This run uses the IHP SG13G2 PDK with a modified .lib file. The gates' delay, capacitance and power values were changed, so the results differ from those of the original IHP SG13G2. The other PDK files (.lef, .gds, wire RC) are unchanged.

<file path="config.mk">
export PLATFORM = ihp-sg13g2
export DESIGN_NAME = led_blinker_array
export DESIGN_NICKNAME = d
export VERILOG_FILES = /design/src/rtl/led_blinker_pkg.sv /design/src/rtl/led_blinker_channel.sv /design/src/rtl/led_blinker_array.sv
export SDC_FILE = /design/constraint.sdc
export NUM_CORES = 2
export LEC_CHECK = 0
export BUFFER_PORTS_ARGS = -buffer_cell sg13g2_buf_2
export CAP_MARGIN = 20
export CORE_MARGIN = 25
export CORE_UTILIZATION = 50
export CTS_CLUSTER_DIAMETER = 150
export CTS_CLUSTER_SIZE = 7
export DETAILED_ROUTE_END_ITERATION = 8
export HOLD_SLACK_MARGIN = 0.03
export LIB_FILES = /design/modified/sg13g2_stdcell_typ_1p20V_25C.lib
export PLACE_DENSITY = 0.78
export SLEW_MARGIN = 20
export SYNTH_ARGS = -nofsm -noshare
export SYNTH_HDL_FRONTEND = slang
export SYNTH_SLANG_ARGS = --single-unit
</file>
<file path="constraint.sdc">
create_clock -name clk -period 3.8 [get_ports clk]
set_clock_uncertainty 0.1 [all_clocks]
set_input_delay 0.95 -clock clk [delete_from_list [all_inputs] [get_ports clk]]
set_output_delay 0.95 -clock clk [all_outputs]
set_load 0.05 [all_outputs]
</file>
<file path="src/rtl/led_blinker_pkg.sv">
// Shared address map, channel state encoding and channel config payload for led_blinker_array.
package led_blinker_pkg;

  localparam int unsigned DATA_W = 32;

  localparam logic [31:0] ADDR_ID      = 32'd0;
  localparam logic [31:0] ADDR_GLOBAL  = 32'd1;
  localparam logic [31:0] ADDR_SCRATCH = 32'd2;
  localparam logic [31:0] ADDR_NUM_CH  = 32'd3;
  localparam logic [31:0] CH_BASE      = 32'd8;
  localparam logic [31:0] CH_STRIDE    = 32'd4;

  localparam logic [1:0] CH_CTRL    = 2'd0;
  localparam logic [1:0] CH_PERIOD  = 2'd1;
  localparam logic [1:0] CH_ON_TIME = 2'd2;
  localparam logic [1:0] CH_COUNT   = 2'd3;

  typedef enum logic [1:0] {
    CH_IDLE = 2'd0,
    CH_ON   = 2'd1,
    CH_OFF  = 2'd2
  } ch_state_e;

  // Programmed (shadow) view of one channel, as seen by the host.
  typedef struct packed {
    logic              en;
    logic              invert;
    logic [DATA_W-1:0] period;
    logic [DATA_W-1:0] on_time;
  } ch_cfg_t;

endpackage

</file>
<file path="src/rtl/led_blinker_channel.sv">
// One blink channel: control/shadow registers, active period copies, IDLE/ON/OFF FSM,
// free-running counter and registered, optionally inverted LED output.
module led_blinker_channel
  import led_blinker_pkg::*;
#(
  parameter int unsigned CNT_W = 32
) (
  input  logic              clk,
  input  logic              rst,
  input  logic              global_en_i,
  input  logic              sync_restart_i,
  input  logic              wr_ctrl_i,
  input  logic              wr_period_i,
  input  logic              wr_on_time_i,
  input  logic [DATA_W-1:0] wdata_i,
  output ch_cfg_t           cfg_o,
  output logic [DATA_W-1:0] count_o,
  output logic              led_o
);

  ch_state_e        state_q, state_d;
  logic             en_q, en_d, inv_q, inv_d, led_q, led_d;
  logic [CNT_W-1:0] per_sh_q, per_sh_d, on_sh_q, on_sh_d;
  logic [CNT_W-1:0] per_q, per_d, on_q, on_d, cnt_q, cnt_d;
  logic             run_ok_c, wrap_c;

  assign run_ok_c = en_q && global_en_i && (per_sh_q != '0);
  assign wrap_c   = (cnt_q == per_q - CNT_W'(1));

  always_ff @(posedge clk or negedge rst) begin
    if (!rst) begin
      state_q  <= CH_IDLE;
      en_q     <= 1'b0;
      inv_q    <= 1'b0;
      led_q    <= 1'b0;
      per_sh_q <= '0;
      on_sh_q  <= '0;
      per_q    <= '0;
      on_q     <= '0;
      cnt_q    <= '0;
    end else begin
      state_q  <= state_d;
      en_q     <= en_d;
      inv_q    <= inv_d;
      led_q    <= led_d;
      per_sh_q <= per_sh_d;
      on_sh_q  <= on_sh_d;
      per_q    <= per_d;
      on_q     <= on_d;
      cnt_q    <= cnt_d;
    end
  end

  always_comb begin
    state_d  = state_q;
    en_d     = en_q;
    inv_d    = inv_q;
    per_sh_d = per_sh_q;
    on_sh_d  = on_sh_q;
    per_d    = per_q;
    on_d     = on_q;
    cnt_d    = cnt_q;
    led_d    = (state_q == CH_ON) ^ inv_q;

    if (wr_ctrl_i) begin
      en_d  = wdata_i[0];
      inv_d = wdata_i[1];
    end
    if (wr_period_i)  per_sh_d = CNT_W'(wdata_i);
    if (wr_on_time_i) on_sh_d  = CNT_W'(wdata_i);

    case (state_q)
      CH_IDLE: begin
        cnt_d = '0;
        per_d = per_sh_q;
        on_d  = on_sh_q;
        if (run_ok_c) state_d = (on_sh_q != '0) ? CH_ON : CH_OFF;
      end
      CH_ON, CH_OFF: begin
        cnt_d = cnt_q + CNT_W'(1);
        if (state_q == CH_ON && cnt_q == on_q - CNT_W'(1) && on_q < per_q) state_d = CH_OFF;
        // Period boundary (or phase-align request): reload shadows and start a new period.
        if (wrap_c || sync_restart_i) begin
          cnt_d   = '0;
          per_d   = per_sh_q;
          on_d    = on_sh_q;
          state_d = (on_sh_q != '0) ? CH_ON : CH_OFF;
        end
      end
      default: state_d = CH_IDLE;
    endcase

    if (!run_ok_c) begin
      state_d = CH_IDLE;
      cnt_d   = '0;
    end
  end

  assign cfg_o.en      = en_q;
  assign cfg_o.invert  = inv_q;
  assign cfg_o.period  = DATA_W'(per_sh_q);
  assign cfg_o.on_time = DATA_W'(on_sh_q);
  assign count_o       = DATA_W'(cnt_q);
  assign led_o         = led_q;

endmodule

</file>
<file path="src/rtl/led_blinker_array.sv">
// Multi-channel LED blinker behind an Avalon-MM slave: register decode, readback mux, channel array.
// Optional build macro LED_BLINKER_SYNC_RESTART_EN enables the GLOBAL bit1 phase-align pulse.
module led_blinker_array
  import led_blinker_pkg::*;
#(
  parameter int unsigned NUM_CH  = 4,
  parameter int unsigned CNT_W   = 32,
  parameter logic [31:0] VERSION = 32'h0002_0000
) (
  input  logic              clk,
  input  logic              rst,
  input  logic [31:0]       master_mm_address,
  input  logic              master_mm_read,
  input  logic              master_mm_write,
  input  logic [31:0]       master_mm_writedata,
  output logic [31:0]       master_mm_readdata,
  output logic              master_mm_readdatavalid,
  output logic              master_mm_waitrequest,
  output logic [NUM_CH-1:0] led_active
);

  localparam int unsigned CH_IDX_W = (NUM_CH > 1) ? $clog2(NUM_CH) : 1;
  localparam logic [31:0] CH_END   = CH_BASE + CH_STRIDE * 32'(NUM_CH);

  logic                waitreq_q, global_en_q, global_en_d, rvalid_q, rvalid_d;
  logic [31:0]         scratch_q, scratch_d, rdata_q, rdata_d, rd_mux_c;
  logic                acc_rd_c, acc_wr_c, is_ch_c, sync_c;
  logic [CH_IDX_W-1:0] ch_idx_c;
  logic [1:0]          ch_off_c;
  logic [NUM_CH-1:0]   wr_ctrl_c, wr_period_c, wr_on_c, led_c;
  ch_cfg_t             cfg_c [NUM_CH];
  logic [DATA_W-1:0]   cnt_c [NUM_CH];

  assign acc_rd_c = master_mm_read  && !waitreq_q;
  assign acc_wr_c = master_mm_write && !waitreq_q;
  assign is_ch_c  = (master_mm_address >= CH_BASE) && (master_mm_address < CH_END);
  assign ch_idx_c = CH_IDX_W'((master_mm_address - CH_BASE) >> 2);
  assign ch_off_c = 2'(master_mm_address - CH_BASE);

`ifdef LED_BLINKER_SYNC_RESTART_EN
  assign sync_c = acc_wr_c && (master_mm_address == ADDR_GLOBAL) && master_mm_writedata[1];
`else
  assign sync_c = 1'b0;
`endif

  always_comb begin
    wr_ctrl_c   = '0;
    wr_period_c = '0;
    wr_on_c     = '0;
    for (int unsigned i = 0; i < NUM_CH; i++) begin
      if (acc_wr_c && is_ch_c && ch_idx_c == CH_IDX_W'(i)) begin
        wr_ctrl_c[i]   = (ch_off_c == CH_CTRL);
        wr_period_c[i] = (ch_off_c == CH_PERIOD);
        wr_on_c[i]     = (ch_off_c == CH_ON_TIME);
      end
    end
  end

  // Readback reflects register state before any same-cycle write.
  always_comb begin
    rd_mux_c = '0;
    if (is_ch_c) begin
      case (ch_off_c)
        CH_CTRL:    rd_mux_c = {30'b0, cfg_c[ch_idx_c].invert, cfg_c[ch_idx_c].en};
        CH_PERIOD:  rd_mux_c = cfg_c[ch_idx_c].period;
        CH_ON_TIME: rd_mux_c = cfg_c[ch_idx_c].on_time;
        default:    rd_mux_c = cnt_c[ch_idx_c];
      endcase
    end else begin
      case (master_mm_address)
        ADDR_ID:      rd_mux_c = VERSION;
        ADDR_GLOBAL:  rd_mux_c = {31'b0, global_en_q};
        ADDR_SCRATCH: rd_mux_c = scratch_q;
        ADDR_NUM_CH:  rd_mux_c = 32'(NUM_CH);
        default:      rd_mux_c = '0;
      endcase
    end
  end

  always_comb begin
    global_en_d = global_en_q;
    scratch_d   = scratch_q;
    if (acc_wr_c && master_mm_address == ADDR_GLOBAL)  global_en_d = master_mm_writedata[0];
    if (acc_wr_c && master_mm_address == ADDR_SCRATCH) scratch_d   = master_mm_writedata;
    rdata_d  = acc_rd_c ? rd_mux_c : '0;
    rvalid_d = acc_rd_c;
  end

  always_ff @(posedge clk or negedge rst) begin
    if (!rst) begin
      waitreq_q   <= 1'b1;
      global_en_q <= 1'b0;
      scratch_q   <= '0;
      rdata_q     <= '0;
      rvalid_q    <= 1'b0;
    end else begin
      waitreq_q   <= 1'b0;
      global_en_q <= global_en_d;
      scratch_q   <= scratch_d;
      rdata_q     <= rdata_d;
      rvalid_q    <= rvalid_d;
    end
  end

  for (genvar g = 0; g < NUM_CH; g++) begin : g_ch
    led_blinker_channel #(.CNT_W(CNT_W)) u_ch (
      .clk            (clk),
      .rst            (rst),
      .global_en_i    (global_en_q),
      .sync_restart_i (sync_c),
      .wr_ctrl_i      (wr_ctrl_c[g]),
      .wr_period_i    (wr_period_c[g]),
      .wr_on_time_i   (wr_on_c[g]),
      .wdata_i        (master_mm_writedata),
      .cfg_o          (cfg_c[g]),
      .count_o        (cnt_c[g]),
      .led_o          (led_c[g])
    );
  end

  assign master_mm_readdata      = rdata_q;
  assign master_mm_readdatavalid = rvalid_q;
  assign master_mm_waitrequest   = waitreq_q;
  assign led_active              = led_c;

endmodule

</file>
<file path="ihp-sg13g2_excerpts/config.mk">
# From ihp-sg13g2/config.mk (excerpt)
# The design's config.mk overrides what is set with ?=.
export DONT_USE_CELLS += \
sg13g2_lgcp_1 \
sg13g2_sighold \
sg13g2_slgcp_1 \
sg13g2_dfrbp_2
export IO_PLACER_V ?= Metal2
export IO_PLACER_H ?= Metal3
export CORE_MARGIN ?= 17.5
export PLACE_DENSITY ?= 0.65
export MIN_ROUTING_LAYER    ?= Metal2
export MAX_ROUTING_LAYER    ?= Metal5
</file>
<file path="ihp-sg13g2_excerpts/tech.lef">
# From ihp-sg13g2/lef/sg13g2_tech.lef (excerpt)
LAYER Metal2
  TYPE ROUTING ;
  DIRECTION VERTICAL ;
  PITCH 0.48 ;
  WIDTH 0.20 ;
END Metal2
LAYER Metal3
  TYPE ROUTING ;
  DIRECTION HORIZONTAL ;
  PITCH 0.42 ;
  WIDTH 0.20 ;
END Metal3
LAYER Metal4
  TYPE ROUTING ;
  DIRECTION VERTICAL ;
  PITCH 0.48 ;
  WIDTH 0.20 ;
END Metal4
LAYER Metal5
  TYPE ROUTING ;
  DIRECTION HORIZONTAL ;
  PITCH 0.42 ;
  WIDTH 0.20 ;
END Metal5
# From ihp-sg13g2/lef/sg13g2_stdcell.lef (excerpt)
SITE CoreSite
  CLASS CORE ;
  SIZE 0.48 BY 3.78 ;
END CoreSite
</file>
<file path="ihp-sg13g2_excerpts/setRC.tcl">
# From ihp-sg13g2/setRC.tcl (excerpt)
# kohm/um and pF/um, for estimates until the routed wires are extracted.
set_layer_rc -layer Metal2 -resistance 2.53519E-03 -capacitance 1.69121E-04
set_layer_rc -layer Metal3 -resistance 1.54329E-03 -capacitance 1.82832E-04
set_layer_rc -layer Metal4 -resistance 6.31424E-04 -capacitance 1.66454E-04
set_layer_rc -layer Metal5 -resistance 6.84051E-04 -capacitance 8.57431E-05
set_wire_rc -signal -resistance 2.07259E-03 -capacitance 1.73072E-04
set_wire_rc -clock -resistance 2.48603E-03 -capacitance 1.44812E-04
</file>
<file path="ihp-sg13g2_excerpts/modified/cells.lib">
/* modified .lib: these are not the original PDK's values */
/* Excerpt of the modified library that the flow read. It holds, for a selection of cell families,
   the type with the most total area after synthesis. Some cells of the worst setup path after
   synthesis are included. Delay tables are given for some arcs of that path, cut to the rows and
   columns near its slews and loads. Where several tables fit an arc's edges, the slowest sets its
   delay; tables that set no delay on this path are left out. Further tables are examples, with
   their first few index points only. Everything else is left out. */
/* /design/modified/sg13g2_stdcell_typ_1p20V_25C.lib (modified) */
library (sg13g2_stdcell_typ_1p20V_25C) {
  delay_model : table_lookup;
  capacitive_load_unit (1,pf);
  leakage_power_unit : "1pW";
  time_unit : "1ns";
  voltage_unit : "1V";
  nom_voltage : 1.2;
  power_lut_template (POWER_7x7ds1) {
    variable_1 : input_transition_time;
    variable_2 : total_output_net_capacitance;
  }
  lu_table_template (TIMING_DELAY_7x7ds1) {
    variable_1 : input_net_transition;
    variable_2 : total_output_net_capacitance;
  }
  power_lut_template (passive_POWER_7x1ds1) {
    variable_1 : input_transition_time;
  }
  cell (sg13g2_a21oi_1) {
    area : 9.072;
    cell_leakage_power : 101.885;
    pin (Y) {
      direction : "output";
      function : "!((A1*A2)+B1)";
      timing () {
        related_pin : "A1";
        timing_sense : negative_unate;
        timing_type : combinational;
        cell_rise (TIMING_DELAY_7x7ds1) {
          index_1 ("0.0186, 0.0966");
          index_2 ("0.001, 0.0234, 0.039");
          values ( \
            "0.0295534, 0.112583, 0.169304", \
            "0.0457681, 0.133032, 0.19002" \
          );
        }
      }
    }
    pin (A1) {
      direction : "input";
      capacitance : 0.0030742;
    }
    pin (A2) {
      direction : "input";
      capacitance : 0.00311048;
    }
    pin (B1) {
      direction : "input";
      capacitance : 0.00293586;
    }
  }
  cell (sg13g2_and2_1) {
    area : 9.072;
    cell_leakage_power : 74.3094;
    pin (X) {
      direction : "output";
      function : "(A*B)";
      timing () {
        related_pin : "A";
        timing_sense : positive_unate;
        timing_type : combinational;
        cell_rise (TIMING_DELAY_7x7ds1) {
          index_1 ("0.174, 0.3294, 0.6408");
          index_2 ("0.001, 0.0234, 0.039");
          values ( \
            "0.126788, 0.201607, 0.248091", \
            "0.158434, 0.236345, 0.28257", \
            "0.200632, 0.28624, 0.332352" \
          );
        }
      }
    }
    pin (A) {
      direction : "input";
      capacitance : 0.00310192;
    }
    pin (B) {
      direction : "input";
      capacitance : 0.00309407;
    }
  }
  cell (sg13g2_buf_1) {
    area : 7.2576;
    cell_leakage_power : 49.6426;
    pin (X) {
      direction : "output";
      function : "A";
      timing () {
        related_pin : "A";
        timing_sense : positive_unate;
        timing_type : combinational;
        cell_fall (TIMING_DELAY_7x7ds1) {
          index_1 ("0.0186, 0.0966");
          index_2 ("0.001, 0.0234, 0.039, 0.0648, 0.108");
          values ( \
            "0.0421586, 0.0863128, 0.114219, 0.160134, 0.236917", \
            "0.068385, 0.113709, 0.141668, 0.18762, 0.264412" \
          );
        }
      }
      internal_power () {
        related_pin : "A";
        rise_power (POWER_7x7ds1) {
          index_1 ("0.0186, 0.0966");
          index_2 ("0.001, 0.0234");
          values ( \
            "0.00634301, 0.00679811", \
            "0.00604179, 0.00641481" \
          );
        }
      }
    }
    pin (A) {
      direction : "input";
      capacitance : 0.00289714;
    }
  }
  cell (sg13g2_dfrbpq_1) {
    area : 48.9888;
    cell_leakage_power : 439.044;
    pin (Q) {
      direction : "output";
      function : "IQ";
      timing () {
        related_pin : "CLK";
        timing_sense : non_unate;
        timing_type : rising_edge;
        cell_rise (TIMING_DELAY_7x7ds1) {
          index_1 ("0.0186, 0.0966");
          index_2 ("0.001, 0.0234");
          values ( \
            "0.0937872, 0.132934", \
            "0.11633, 0.155821" \
          );
        }
      }
    }
    pin (CLK) {
      direction : "input";
      capacitance : 0.00271429;
      internal_power () {
        rise_power (passive_POWER_7x1ds1) {
          index_1 ("0.0186, 0.0966, 0.174");
          values ( \
            "0.0122619, 0.0118332, 0.0118625" \
          );
        }
      }
    }
    pin (D) {
      direction : "input";
      capacitance : 0.00139123;
    }
    pin (RESET_B) {
      direction : "input";
      capacitance : 0.00498493;
    }
    ff (IQ,IQN) {
      clear : "RESET_B'";
      clocked_on : "CLK";
      next_state : "D";
    }
  }
  cell (sg13g2_inv_1) {
    area : 5.4432;
    cell_leakage_power : 49.7725;
    pin (Y) {
      direction : "output";
      function : "!(A)";
      timing () {
        related_pin : "A";
        timing_sense : negative_unate;
        timing_type : combinational;
        cell_fall (TIMING_DELAY_7x7ds1) {
          index_1 ("0.0186, 0.0966, 0.174");
          index_2 ("0.001, 0.0234, 0.039");
          values ( \
            "0.0139187, 0.0505037, 0.0746256", \
            "0.0277789, 0.082495, 0.108837", \
            "0.0352848, 0.106326, 0.13732" \
          );
        }
      }
    }
    pin (A) {
      direction : "input";
      capacitance : 0.00324022;
    }
  }
  cell (sg13g2_mux2_1) {
    area : 18.144;
    cell_leakage_power : 110.853;
    pin (X) {
      direction : "output";
      function : "(!S*A0)+(S*A1)";
      timing () {
        related_pin : "S";
        timing_sense : negative_unate;
        timing_type : combinational;
        when : "(A0 * !A1)";
        cell_rise (TIMING_DELAY_7x7ds1) {
          index_1 ("0.0966, 0.174");
          index_2 ("0.001, 0.0234");
          values ( \
            "0.0952723, 0.139654", \
            "0.108527, 0.152892" \
          );
        }
      }
      internal_power () {
        related_pin : "S";
        rise_power (POWER_7x7ds1) {
          index_1 ("0.0186, 0.0966, 0.174");
          index_2 ("0.001, 0.0234, 0.039");
          values ( \
            "0.00753372, 0.00784962, 0.00787244", \
            "0.00745791, 0.00775779, 0.00780626", \
            "0.00743201, 0.00767313, 0.00772425" \
          );
        }
      }
    }
    pin (A0) {
      direction : "input";
      capacitance : 0.0025303;
    }
    pin (A1) {
      direction : "input";
      capacitance : 0.002625;
    }
    pin (S) {
      direction : "input";
      capacitance : 0.00459578;
    }
  }
  cell (sg13g2_nand2_1) {
    area : 7.2576;
    cell_leakage_power : 60.1217;
    pin (Y) {
      direction : "output";
      function : "!(A*B)";
      timing () {
        related_pin : "A";
        timing_sense : negative_unate;
        timing_type : combinational;
        cell_fall (TIMING_DELAY_7x7ds1) {
          index_1 ("0.0186, 0.0966, 0.174");
          index_2 ("0.001, 0.0234, 0.039");
          values ( \
            "0.0244209, 0.100555, 0.152185", \
            "0.0428743, 0.134135, 0.186443", \
            "0.0532759, 0.16297, 0.218854" \
          );
        }
      }
    }
    pin (A) {
      direction : "input";
      capacitance : 0.00268391;
    }
    pin (B) {
      direction : "input";
      capacitance : 0.00276965;
    }
  }
  cell (sg13g2_nand4_1) {
    area : 10.8864;
    pin (Y) {
      direction : "output";
      function : "!(A*B*C*D)";
      timing () {
        related_pin : "D";
        timing_sense : negative_unate;
        timing_type : combinational;
        cell_fall (TIMING_DELAY_7x7ds1) {
          index_1 ("0.0186, 0.0966");
          index_2 ("0.001, 0.0234, 0.039");
          values ( \
            "0.0671946, 0.211321, 0.310586", \
            "0.0881231, 0.234888, 0.334445" \
          );
        }
      }
    }
    pin (A) {
      direction : "input";
      capacitance : 0.00267006;
    }
    pin (B) {
      direction : "input";
      capacitance : 0.00279962;
    }
    pin (C) {
      direction : "input";
      capacitance : 0.00281704;
    }
    pin (D) {
      direction : "input";
      capacitance : 0.00278939;
    }
  }
  cell (sg13g2_nor2_1) {
    area : 7.2576;
    cell_leakage_power : 73.8019;
    pin (Y) {
      direction : "output";
      function : "!(A+B)";
    }
    pin (A) {
      direction : "input";
      capacitance : 0.00337515;
    }
    pin (B) {
      direction : "input";
      capacitance : 0.00324016;
    }
  }
  cell (sg13g2_nor4_1) {
    area : 10.8864;
    pin (Y) {
      direction : "output";
      function : "!(A+B+C+D)";
      timing () {
        related_pin : "A";
        timing_sense : negative_unate;
        timing_type : combinational;
        cell_rise (TIMING_DELAY_7x7ds1) {
          index_1 ("0.0186, 0.0966, 0.174");
          index_2 ("0.001, 0.0234");
          values ( \
            "0.0857438, 0.283125", \
            "0.104459, 0.302418", \
            "0.116929, 0.316707" \
          );
        }
      }
    }
    pin (A) {
      direction : "input";
      capacitance : 0.00331529;
    }
    pin (B) {
      direction : "input";
      capacitance : 0.00333333;
    }
    pin (C) {
      direction : "input";
      capacitance : 0.00329929;
    }
    pin (D) {
      direction : "input";
      capacitance : 0.00314417;
    }
  }
  cell (sg13g2_o21ai_1) {
    area : 9.072;
    cell_leakage_power : 67.1192;
    pin (Y) {
      direction : "output";
      function : "!((A1+A2)*B1)";
      timing () {
        related_pin : "A1";
        timing_sense : negative_unate;
        timing_type : combinational;
        cell_rise (TIMING_DELAY_7x7ds1) {
          index_1 ("0.0186, 0.0966");
          index_2 ("0.001, 0.0234");
          values ( \
            "0.0661731, 0.221391", \
            "0.0943948, 0.253472" \
          );
        }
      }
    }
    pin (A1) {
      direction : "input";
      capacitance : 0.00367499;
    }
    pin (A2) {
      direction : "input";
      capacitance : 0.00364125;
    }
    pin (B1) {
      direction : "input";
      capacitance : 0.0034985;
    }
  }
  cell (sg13g2_or2_1) {
    area : 9.072;
    cell_leakage_power : 70.0859;
    pin (X) {
      direction : "output";
      function : "(A+B)";
      timing () {
        related_pin : "A";
        timing_sense : positive_unate;
        timing_type : combinational;
        cell_rise (TIMING_DELAY_7x7ds1) {
          index_1 ("0.0186, 0.0966");
          index_2 ("0.001, 0.0234");
          values ( \
            "0.0501664, 0.108883", \
            "0.0832421, 0.142425" \
          );
        }
      }
    }
    pin (A) {
      direction : "input";
      capacitance : 0.00254281;
    }
    pin (B) {
      direction : "input";
      capacitance : 0.00236603;
    }
  }
  cell (sg13g2_tiehi) {
    area : 7.2576;
    cell_leakage_power : 56.3241;
    pin (L_HI) {
      direction : "output";
      function : "1";
    }
  }
  cell (sg13g2_xnor2_1) {
    area : 14.5152;
    cell_leakage_power : 89.5928;
    pin (Y) {
      direction : "output";
      function : "!(A^B)";
      timing () {
        related_pin : "A";
        timing_sense : non_unate;
        timing_type : combinational;
        cell_rise (TIMING_DELAY_7x7ds1) {
          index_1 ("0.0186, 0.0966");
          index_2 ("0.001, 0.0234");
          values ( \
            "0.0320937, 0.109985", \
            "0.0483433, 0.128964" \
          );
        }
      }
    }
    pin (A) {
      direction : "input";
      capacitance : 0.00522826;
    }
    pin (B) {
      direction : "input";
      capacitance : 0.00473213;
    }
  }
}
</file>
The following results are with the modified .lib, not the original.
Word-level counts from Yosys, hierarchy flattened
Index checks and enable logic that the tools add are counted.

cells by class
  add/subtract/negate cells = 13
  magnitude comparators = 7
  equal/unequal tests = 36
  multiplexer cells = 70
  bitwise gates (word level) = 5
  reductions and logical operators = 54

operators with widths
  operator                 number
  $pmux W32 S2             12
  $mux W32                 20
  $eq A32 B32 Y1           8
  $reduce_bool A32 Y1      8
  $sub A32 B1 Y32 const B  8
  $bmux W66 S2             1
  $mux W66                 2
  $add A32 B1 Y32 const B  4
  $lt A32 B32 Y1           4
  $pmux W32 S4             1
  $pmux W32 S3             1
  $bmux W32 S2             1
  $eq A32 B2 Y1 const B    2
  $eq A32 B1 Y1 const B    1
  $ge A32 B4 Y1 const B    1
  $logic_not A32 Y1        1
  $lt A32 B5 Y1 const B    1
  $mux W2                  16
  $logic_and A1 B1 Y1      26
  $ne A4 B4 Y1 const B     4
  $pmux W2 S2              4
  $eq A2 B2 Y1 const B     7
  $eq A2 B1 Y1 const B     6
  $logic_not A2 Y1         6
  11 further kinds         40

storage, ports and cells
  register bits after elaboration = 727
  bits of input ports = 68
  logic and storage cells = 226

Depth between registers and ports, before layout
  depth in word-level cells = 8
  depth in mapped cells = 18
  gate-level depth less buffers = 10

Modules after synthesis
A second synthesis with hierarchy kept.

unflattened totals
  cell total of the unflattened synthesis = 5573
  area, all modules = 91021.4 um^2

modules (own cells, without submodules)
  module                                  instances  cells each  area an instance (um^2)  seq. area each (um^2)
  led_blinker_channel (g_ch[0].u_ch ...)  3          1393        21184.6                  8083.2
  led_blinker_channel (g_ch[3].u_ch)      1          964         17562.9                  8083.2
  led_blinker_array                       1          430         9904.6                   3282.2

Worst setup path after synthesis
OpenSTA, ideal clock, no wires.

  path kind = input to register
  from = input port master_mm_address[21]
  to = register scratch_q[17]
  library setup time = 0.069 ns
  arrival = 1.970 ns
  required time = 3.631 ns
  slack = 1.662 ns
  cell stages on the path = 11
  buffers on the path = 3
  cells stage by stage = nor4_1 -> nand4_1 -> nor2_1 -> inv_1 -> nor4_1 -> and2_1 -> buf_1 -> nand2_1 -> buf_1 -> buf_1 -> mux2_1

between the ends
  cells in the longest elaborated chain, start to end = 2

RTL lines
  what                    line                     text
  start: declaration      led_blinker_array.sv:12  input logic [31:0] master_mm_address,
  $eq A32 B2 Y1           led_blinker_array.sv:84  if (acc_wr_c && master_mm_address == ADDR_SCRATCH) scratch_d = master_mm_writedata;
  $logic_and A1 B1 Y1     led_blinker_array.sv:84
  end signal: assignment  led_blinker_array.sv:99  scratch_q <= scratch_d;
  end: declaration        led_blinker_array.sv:26  logic [31:0] scratch_q, scratch_d, rdata_q, rdata_d, rd_mux_c;

Every way passes these cells.
A chain may end at the register's enable or synchronous reset.

Worst setup path in the final report
  from = register g_ch[0].u_ch.per_q[0]
  to = register g_ch[0].u_ch.per_q[28]

between the ends
  cells in the longest elaborated chain, start to end = 4

RTL lines
  what                                line                       text
  start: declaration                  led_blinker_channel.sv:24  logic [CNT_W-1:0] per_q, per_d, on_q, on_d, cnt_q, cnt_d;
  start signal: assignment            led_blinker_channel.sv:48  per_q <= per_d;
  $sub A32 B1 Y32                     led_blinker_channel.sv:28  assign wrap_c = (cnt_q == per_q - CNT_W'(1));
  $eq A32 B32 Y1                      led_blinker_channel.sv:28
  $ne A2 B1 Y1 (no source line)       --
  $reduce_and A2 Y1 (no source line)  --

Every way passes these cells.

Cells and area after synthesis, for the excerpt's cell types
cells by type
  cell type                      number  area (um^2)
  dfrbpq_1                       727     35614.9
  mux2_1                         589     10686.8
  buf_1                          482     3498.2
  xnor2_1                        233     3382.0
  nor2_1                         285     2068.4
  nor4_1                         179     1948.7
  o21ai_1                        187     1696.5
  nand2_1                        219     1589.4
  nand4_1                        115     1251.9
  a21oi_1                        124     1124.9
  inv_1                          154     838.3
  and2_1                         72      653.2
  or2_1                          43      390.1
  tiehi                          1       7.3
  types not in the excerpt (25)  1306    18293.9
  total                          4716    83044.4

Slew, load and delay along the worst setup path after synthesis
OpenSTA, ideal clock, no wires.

launch
  path kind = input to register
  arrival at the input port = 0.9500 ns

arc by arc
  cell type  pins    transitions   input transition (ns)  load capacitance (pF)  arc delay (ns)
  nor4_1     A to Y  fall to rise  0.0000                 0.0029                 0.0980
  nand4_1    D to Y  rise to fall  0.0824                 0.0034                 0.1000
  nor2_1     A to Y  fall to rise  0.0683                 0.0060                 0.0647
  inv_1      A to Y  rise to fall  0.0541                 0.0030                 0.0243
  nor4_1     D to Y  fall to rise  0.0160                 0.0149                 0.1756
  and2_1     A to X  rise to rise  0.2256                 0.0029                 0.1438
  buf_1      A to X  rise to rise  0.0357                 0.0086                 0.0634
  nand2_1    A to Y  rise to fall  0.0364                 0.0029                 0.0352
  buf_1      A to X  fall to fall  0.0265                 0.0177                 0.0778
  buf_1      A to X  fall to fall  0.0506                 0.0455                 0.1371
  mux2_1     S to X  fall to rise  0.1168                 0.0014                 0.0995

end of the path
  arrival = 1.9695 ns
  required time = 3.6313 ns
  slack = 1.6618 ns

The following results are with the modified .lib, not the original.
==> run_results.csv <==
group,metric,value,unit
run_status,outcome,"complete, but fails checks",
run_status,violations,"fanout limit",
floorplanning,nWellTaps,0,
floorplanning,die_x,458,µm
clock_network,hold_buffers,0,
worst_hold_path,worst_hold_path_type,"flip-flop to flip-flop",
clock_network,clkSinkCount,727,
synth,ys.warnings.count,1,
timing,drv_slew,0,
cells_and_area,area.growth.synth_to_final,4.70,%
place,hpwl,159000,µm
power_and_ir_drop,leakage,4.94,µW
clock_network,cts_resized,0,
cells_and_area,n_fill_cell,8578,
timing,layout_min_cycle_time,2.74,ns
cells_and_area,nets,4777,
synth,synth-seq-area-share,42.9,%
setup_path,crit_path_frequent_cell,"buf_1",
power_and_ir_drop,p_sw,2840,µW
timing,hold_viol_final,0,
grt,grtUsagemetal3,19.2,%
synth,yosysUniqueCellTypes,39,
synth,netlist_instances,4716,
detailed_routing,firstDrtPassIters,5,
floorplanning,num_rows,107,
timing,finalSetupTns,0,ns
clock_network,cts_made_buffers,121,
setup_path,critPathCaptureType,"flip-flop",
timing,relSlewSlack,76.8,%
detailed_routing,wl_per_cell,41.9,µm
synth,ys_ff_latch,727,
timing,setup_viol_count_final,0,
power_and_ir_drop,finalPower,20000,µW
setup_path,arrival,2.85,ns
detailed_routing,dr.first_iter.drc_count,2913,
power_and_ir_drop,combPwrFrac,1.8,%
floorplanning,die_area,209000,µm²
power_and_ir_drop,powerDensity,230,nW/µm²
power_and_ir_drop,p_seq_share,57.7,%
grt,overflow,0,
setup_path,cp_slowest_cell,"nand3_1",
detailed_routing,wirelength,198000,µm
detailed_routing,num_vias,36000,
timing,drv_fanout,1,
grt,grt_util_metal2,28.2,%
setup_path,path_max_fanout,8,
setup_path,max_stage_delay,0.35,ns
grt,grt_pass1_wl,285000,µm
cells_and_area,drive_gt1_share,6.47,%
floorplanning,num_io_pins,106,
clock_network,clk_latency,0.31,ns
setup_path,cp_num_buf_inv,4,
timing,rsz0062_at_grt,"false",
setup_path,cp_cell_sequence,"nor4_2 > nand3_1 > or4_1 > and2_1 > or4_1 > or4_1 > nor4_1 > or3_1 > buf_1 > buf_1 > buf_1 > buf_1 > nand2_1 > o21ai_1",
detailed_routing,route.detailed.drc,0,
grt,grt_usage,11.9,%
setup_path,crit_type,"flip-flop to flip-flop",
timing,fmax,365,MHz
synth,mappedNetlistArea,83000,µm²
clock_network,cts.clk_slew.worst_paths,0.02,ns
clock_network,cts_root_buf,"buf_16",
clock_network,cts_tree,"built",
synth,syn_area_per_cell,17.6,µm²
timing,worst_pin_slew,0.582,ns
synth,syn-num-nets,4784,
floorplanning,fp.coreArea,165000,µm²
synth,ys.flop_type,"dfrbpq_1",
job,drv_cap,0,
place,io_buffer_count,105,
clock_network,postCtsSetupBuffers,0,
detailed_routing,via_per_inst,7.63,
floorplanning,die_y,458,µm
grt,grt_pass1_vias,33900,
setup_path,cp.required,3.92,ns
grt,metal4_usage,1.35,%
grt,grt-busiest-layer,"Metal2",
clock_network,cts_max_level,4,
setup_path,worstSetupStartpointType,"flip-flop",
power_and_ir_drop,p_int,17100,µW
setup_path,cp_top_family,"simple AND/OR/NAND/NOR gates",
place,gp_congestion,0.547,
clock_network,cts.path.max_buffers,3,
grt,grt_start_max_net_pins,17,
power_and_ir_drop,irDropWorstVdd,4.45,mV
detailed_routing,antenna_left,0,
grt,antenna_found_initial,3,
power_and_ir_drop,clockPowerShare,40.5,%
floorplanning,start_util,50.4,%
timing,period_share,72.1,%
power_and_ir_drop,sw_frac_of_total,14.2,%
## through the flow
stage	setup slack (ns)	hold WS (ns)	instance area [µm²]	std cells	utilization (%)
floorplan	1.66	0.0513	83000	4716	-
global placement	1.02	0.0680	81100	4586	49.2
detailed placement	0.944	0.0696	81100	4586	49.2
CTS	1.11	0.0716	86900	4716	52.8
global route	0.858	0.0825	86900	4719	52.8
finish	1.06	0.0708	86900	4720	52.8
## registers in the layout, summed over array words and instances, names as in the netlist
register	cells
master_mm_waitrequest	1
g_ch.u_ch.on_q	128
g_ch.u_ch.inv_q	4
g_ch.u_ch.led_o	4
scratch_q	32
g_ch.u_ch.state_q	8
global_en_q	1
g_ch.u_ch.on_sh_q	128
g_ch.u_ch.per_q	128
g_ch.u_ch.count_o	128
g_ch.u_ch.per_sh_q	128
master_mm_readdata	32
master_mm_readdatavalid	1
g_ch.u_ch.en_q	4
## power groups by stage
| stage | clock network [µW] | registers [µW] | logic (µW) |
|---|---|---|---|
| 5_1_grt | 8340 | 11500 | 385 |
| 2_1_floorplan | 0 | 11600 | 163 |
| 6_report | 8090 | 11500 | 366 |
| 4_1_cts | 8070 | 11500 | 361 |
| 3_3_place_gp | 0 | 11600 | 355 |
| 3_5_place_dp | 0 | 11600 | 359 |
## area by class of cell
class / instances / area, µm² / share of cell area (%)
timing repair buffer: 497 / 3810 / 4.38
sequential: 727 / 35600 / 41.0
antenna: 4 / 21.8 / 0.0250
inverter: 154 / 838 / 0.964
clock buffer: 130 / 5860 / 6.74
tie: 1 / 7.26 / 0.00835
multi-input combinational: 3207 / 40800 / 46.9
## worst register-to-register path, stage by stage (launching register included)
cell and delay [ns]:
dfrbpq_1 0.14, nor4_2 0.25, nand3_1 0.35, or4_1 0.23
and2_1 0.09, or4_1 0.16, or4_1 0.23, nor4_1 0.14
or3_1 0.20, buf_1 0.19, buf_1 0.14, buf_1 0.15
buf_1 0.16, nand2_1 0.08, o21ai_1 0.05
## path summary, 6_finish.rpt
| kind | start | to | slack, ns | depth (start not counted) |
|---|---|---|---|---|
| setup / recovery | g_ch[0].u_ch.per_q[0]$_DFFE_PN0P_ | g_ch[0].u_ch.per_q[28]$_DFFE_PN0P_ | 1.06 | 14 |
| hold / removal | g_ch[1].u_ch.inv_q$_DFFE_PN0P_ | g_ch[1].u_ch.led_o$_DFF_PN0_ | 0.07 | 1 |
| setup reg to reg | g_ch[0].u_ch.per_q[0]$_DFFE_PN0P_ | g_ch[0].u_ch.per_q[28]$_DFFE_PN0P_ | 1.06 | 14 |
| hold reg to reg | g_ch[1].u_ch.inv_q$_DFFE_PN0P_ | g_ch[1].u_ch.led_o$_DFF_PN0_ | 0.07 | 1 |
| max in group asynchronous | rst | scratch_q[29]$_DFFE_PN0P_ | 1.82 | 6 |
| min in group asynchronous | rst | scratch_q[7]$_DFFE_PN0P_ | 0.94 | 2 |
## cell usage after synthesis (all sizes together), types with 44 or more instances
master  number  area share, %
nand3      118            1.3
nand2b     126            1.4
nand4      115            1.5
mux2       589             13
mux4       101            4.6
dfrbpq     727             43
and4        44           0.77
a22oi       66           0.86
nor2b      112            1.2
xor2       169            3.0
a221oi      53           0.93
xnor2      233            4.1
nor4       203            3.0
nor3       174            2.0
inv        154            1.0
buf        627            7.0
nand2      219            1.9
or2         44           0.48
a21oi      125            1.4
o21ai      187            2.0
nor2       315            2.9
and2        72           0.79
## logic make-up (layout without fill, tap and decap cells)
kind of cell	count (synthesis)	count (layout)	synth area share [%]
simple gates	1658	1658	19.0
xor+xnor	402	402	7.03
buf+inv	781	781	7.97
mux	690	690	17.5
compound gates	457	457	5.60
flops	727	727	42.9
other cells	1	5	0.00874
## metal layers
metal | vias up | routed length (µm)
Metal1 | 17000 | -
Metal2 | 17000 | 92200
Metal3 | 1858 | 88400
Metal4 | 47 | 16500
Metal5 | - | 540
## placed cells by master (no fill, tap or decap), types with 126 or more instances in the layout
cell type / Yosys / final
xor2_1: 169 / 169
nand2_1: 219 / 219
xnor2_1: 233 / 233
buf_16: 12 / 129
buf_1: 482 / 388
o21ai_1: 187 / 187
nor2_1: 285 / 285
inv_1: 154 / 154
nor4_1: 179 / 179
nor3_1: 167 / 167
mux2_1: 589 / 589
dfrbpq_1: 727 / 727
nand2b_1: 126 / 126
Note: power is estimated with default switching activity, not from simulation.
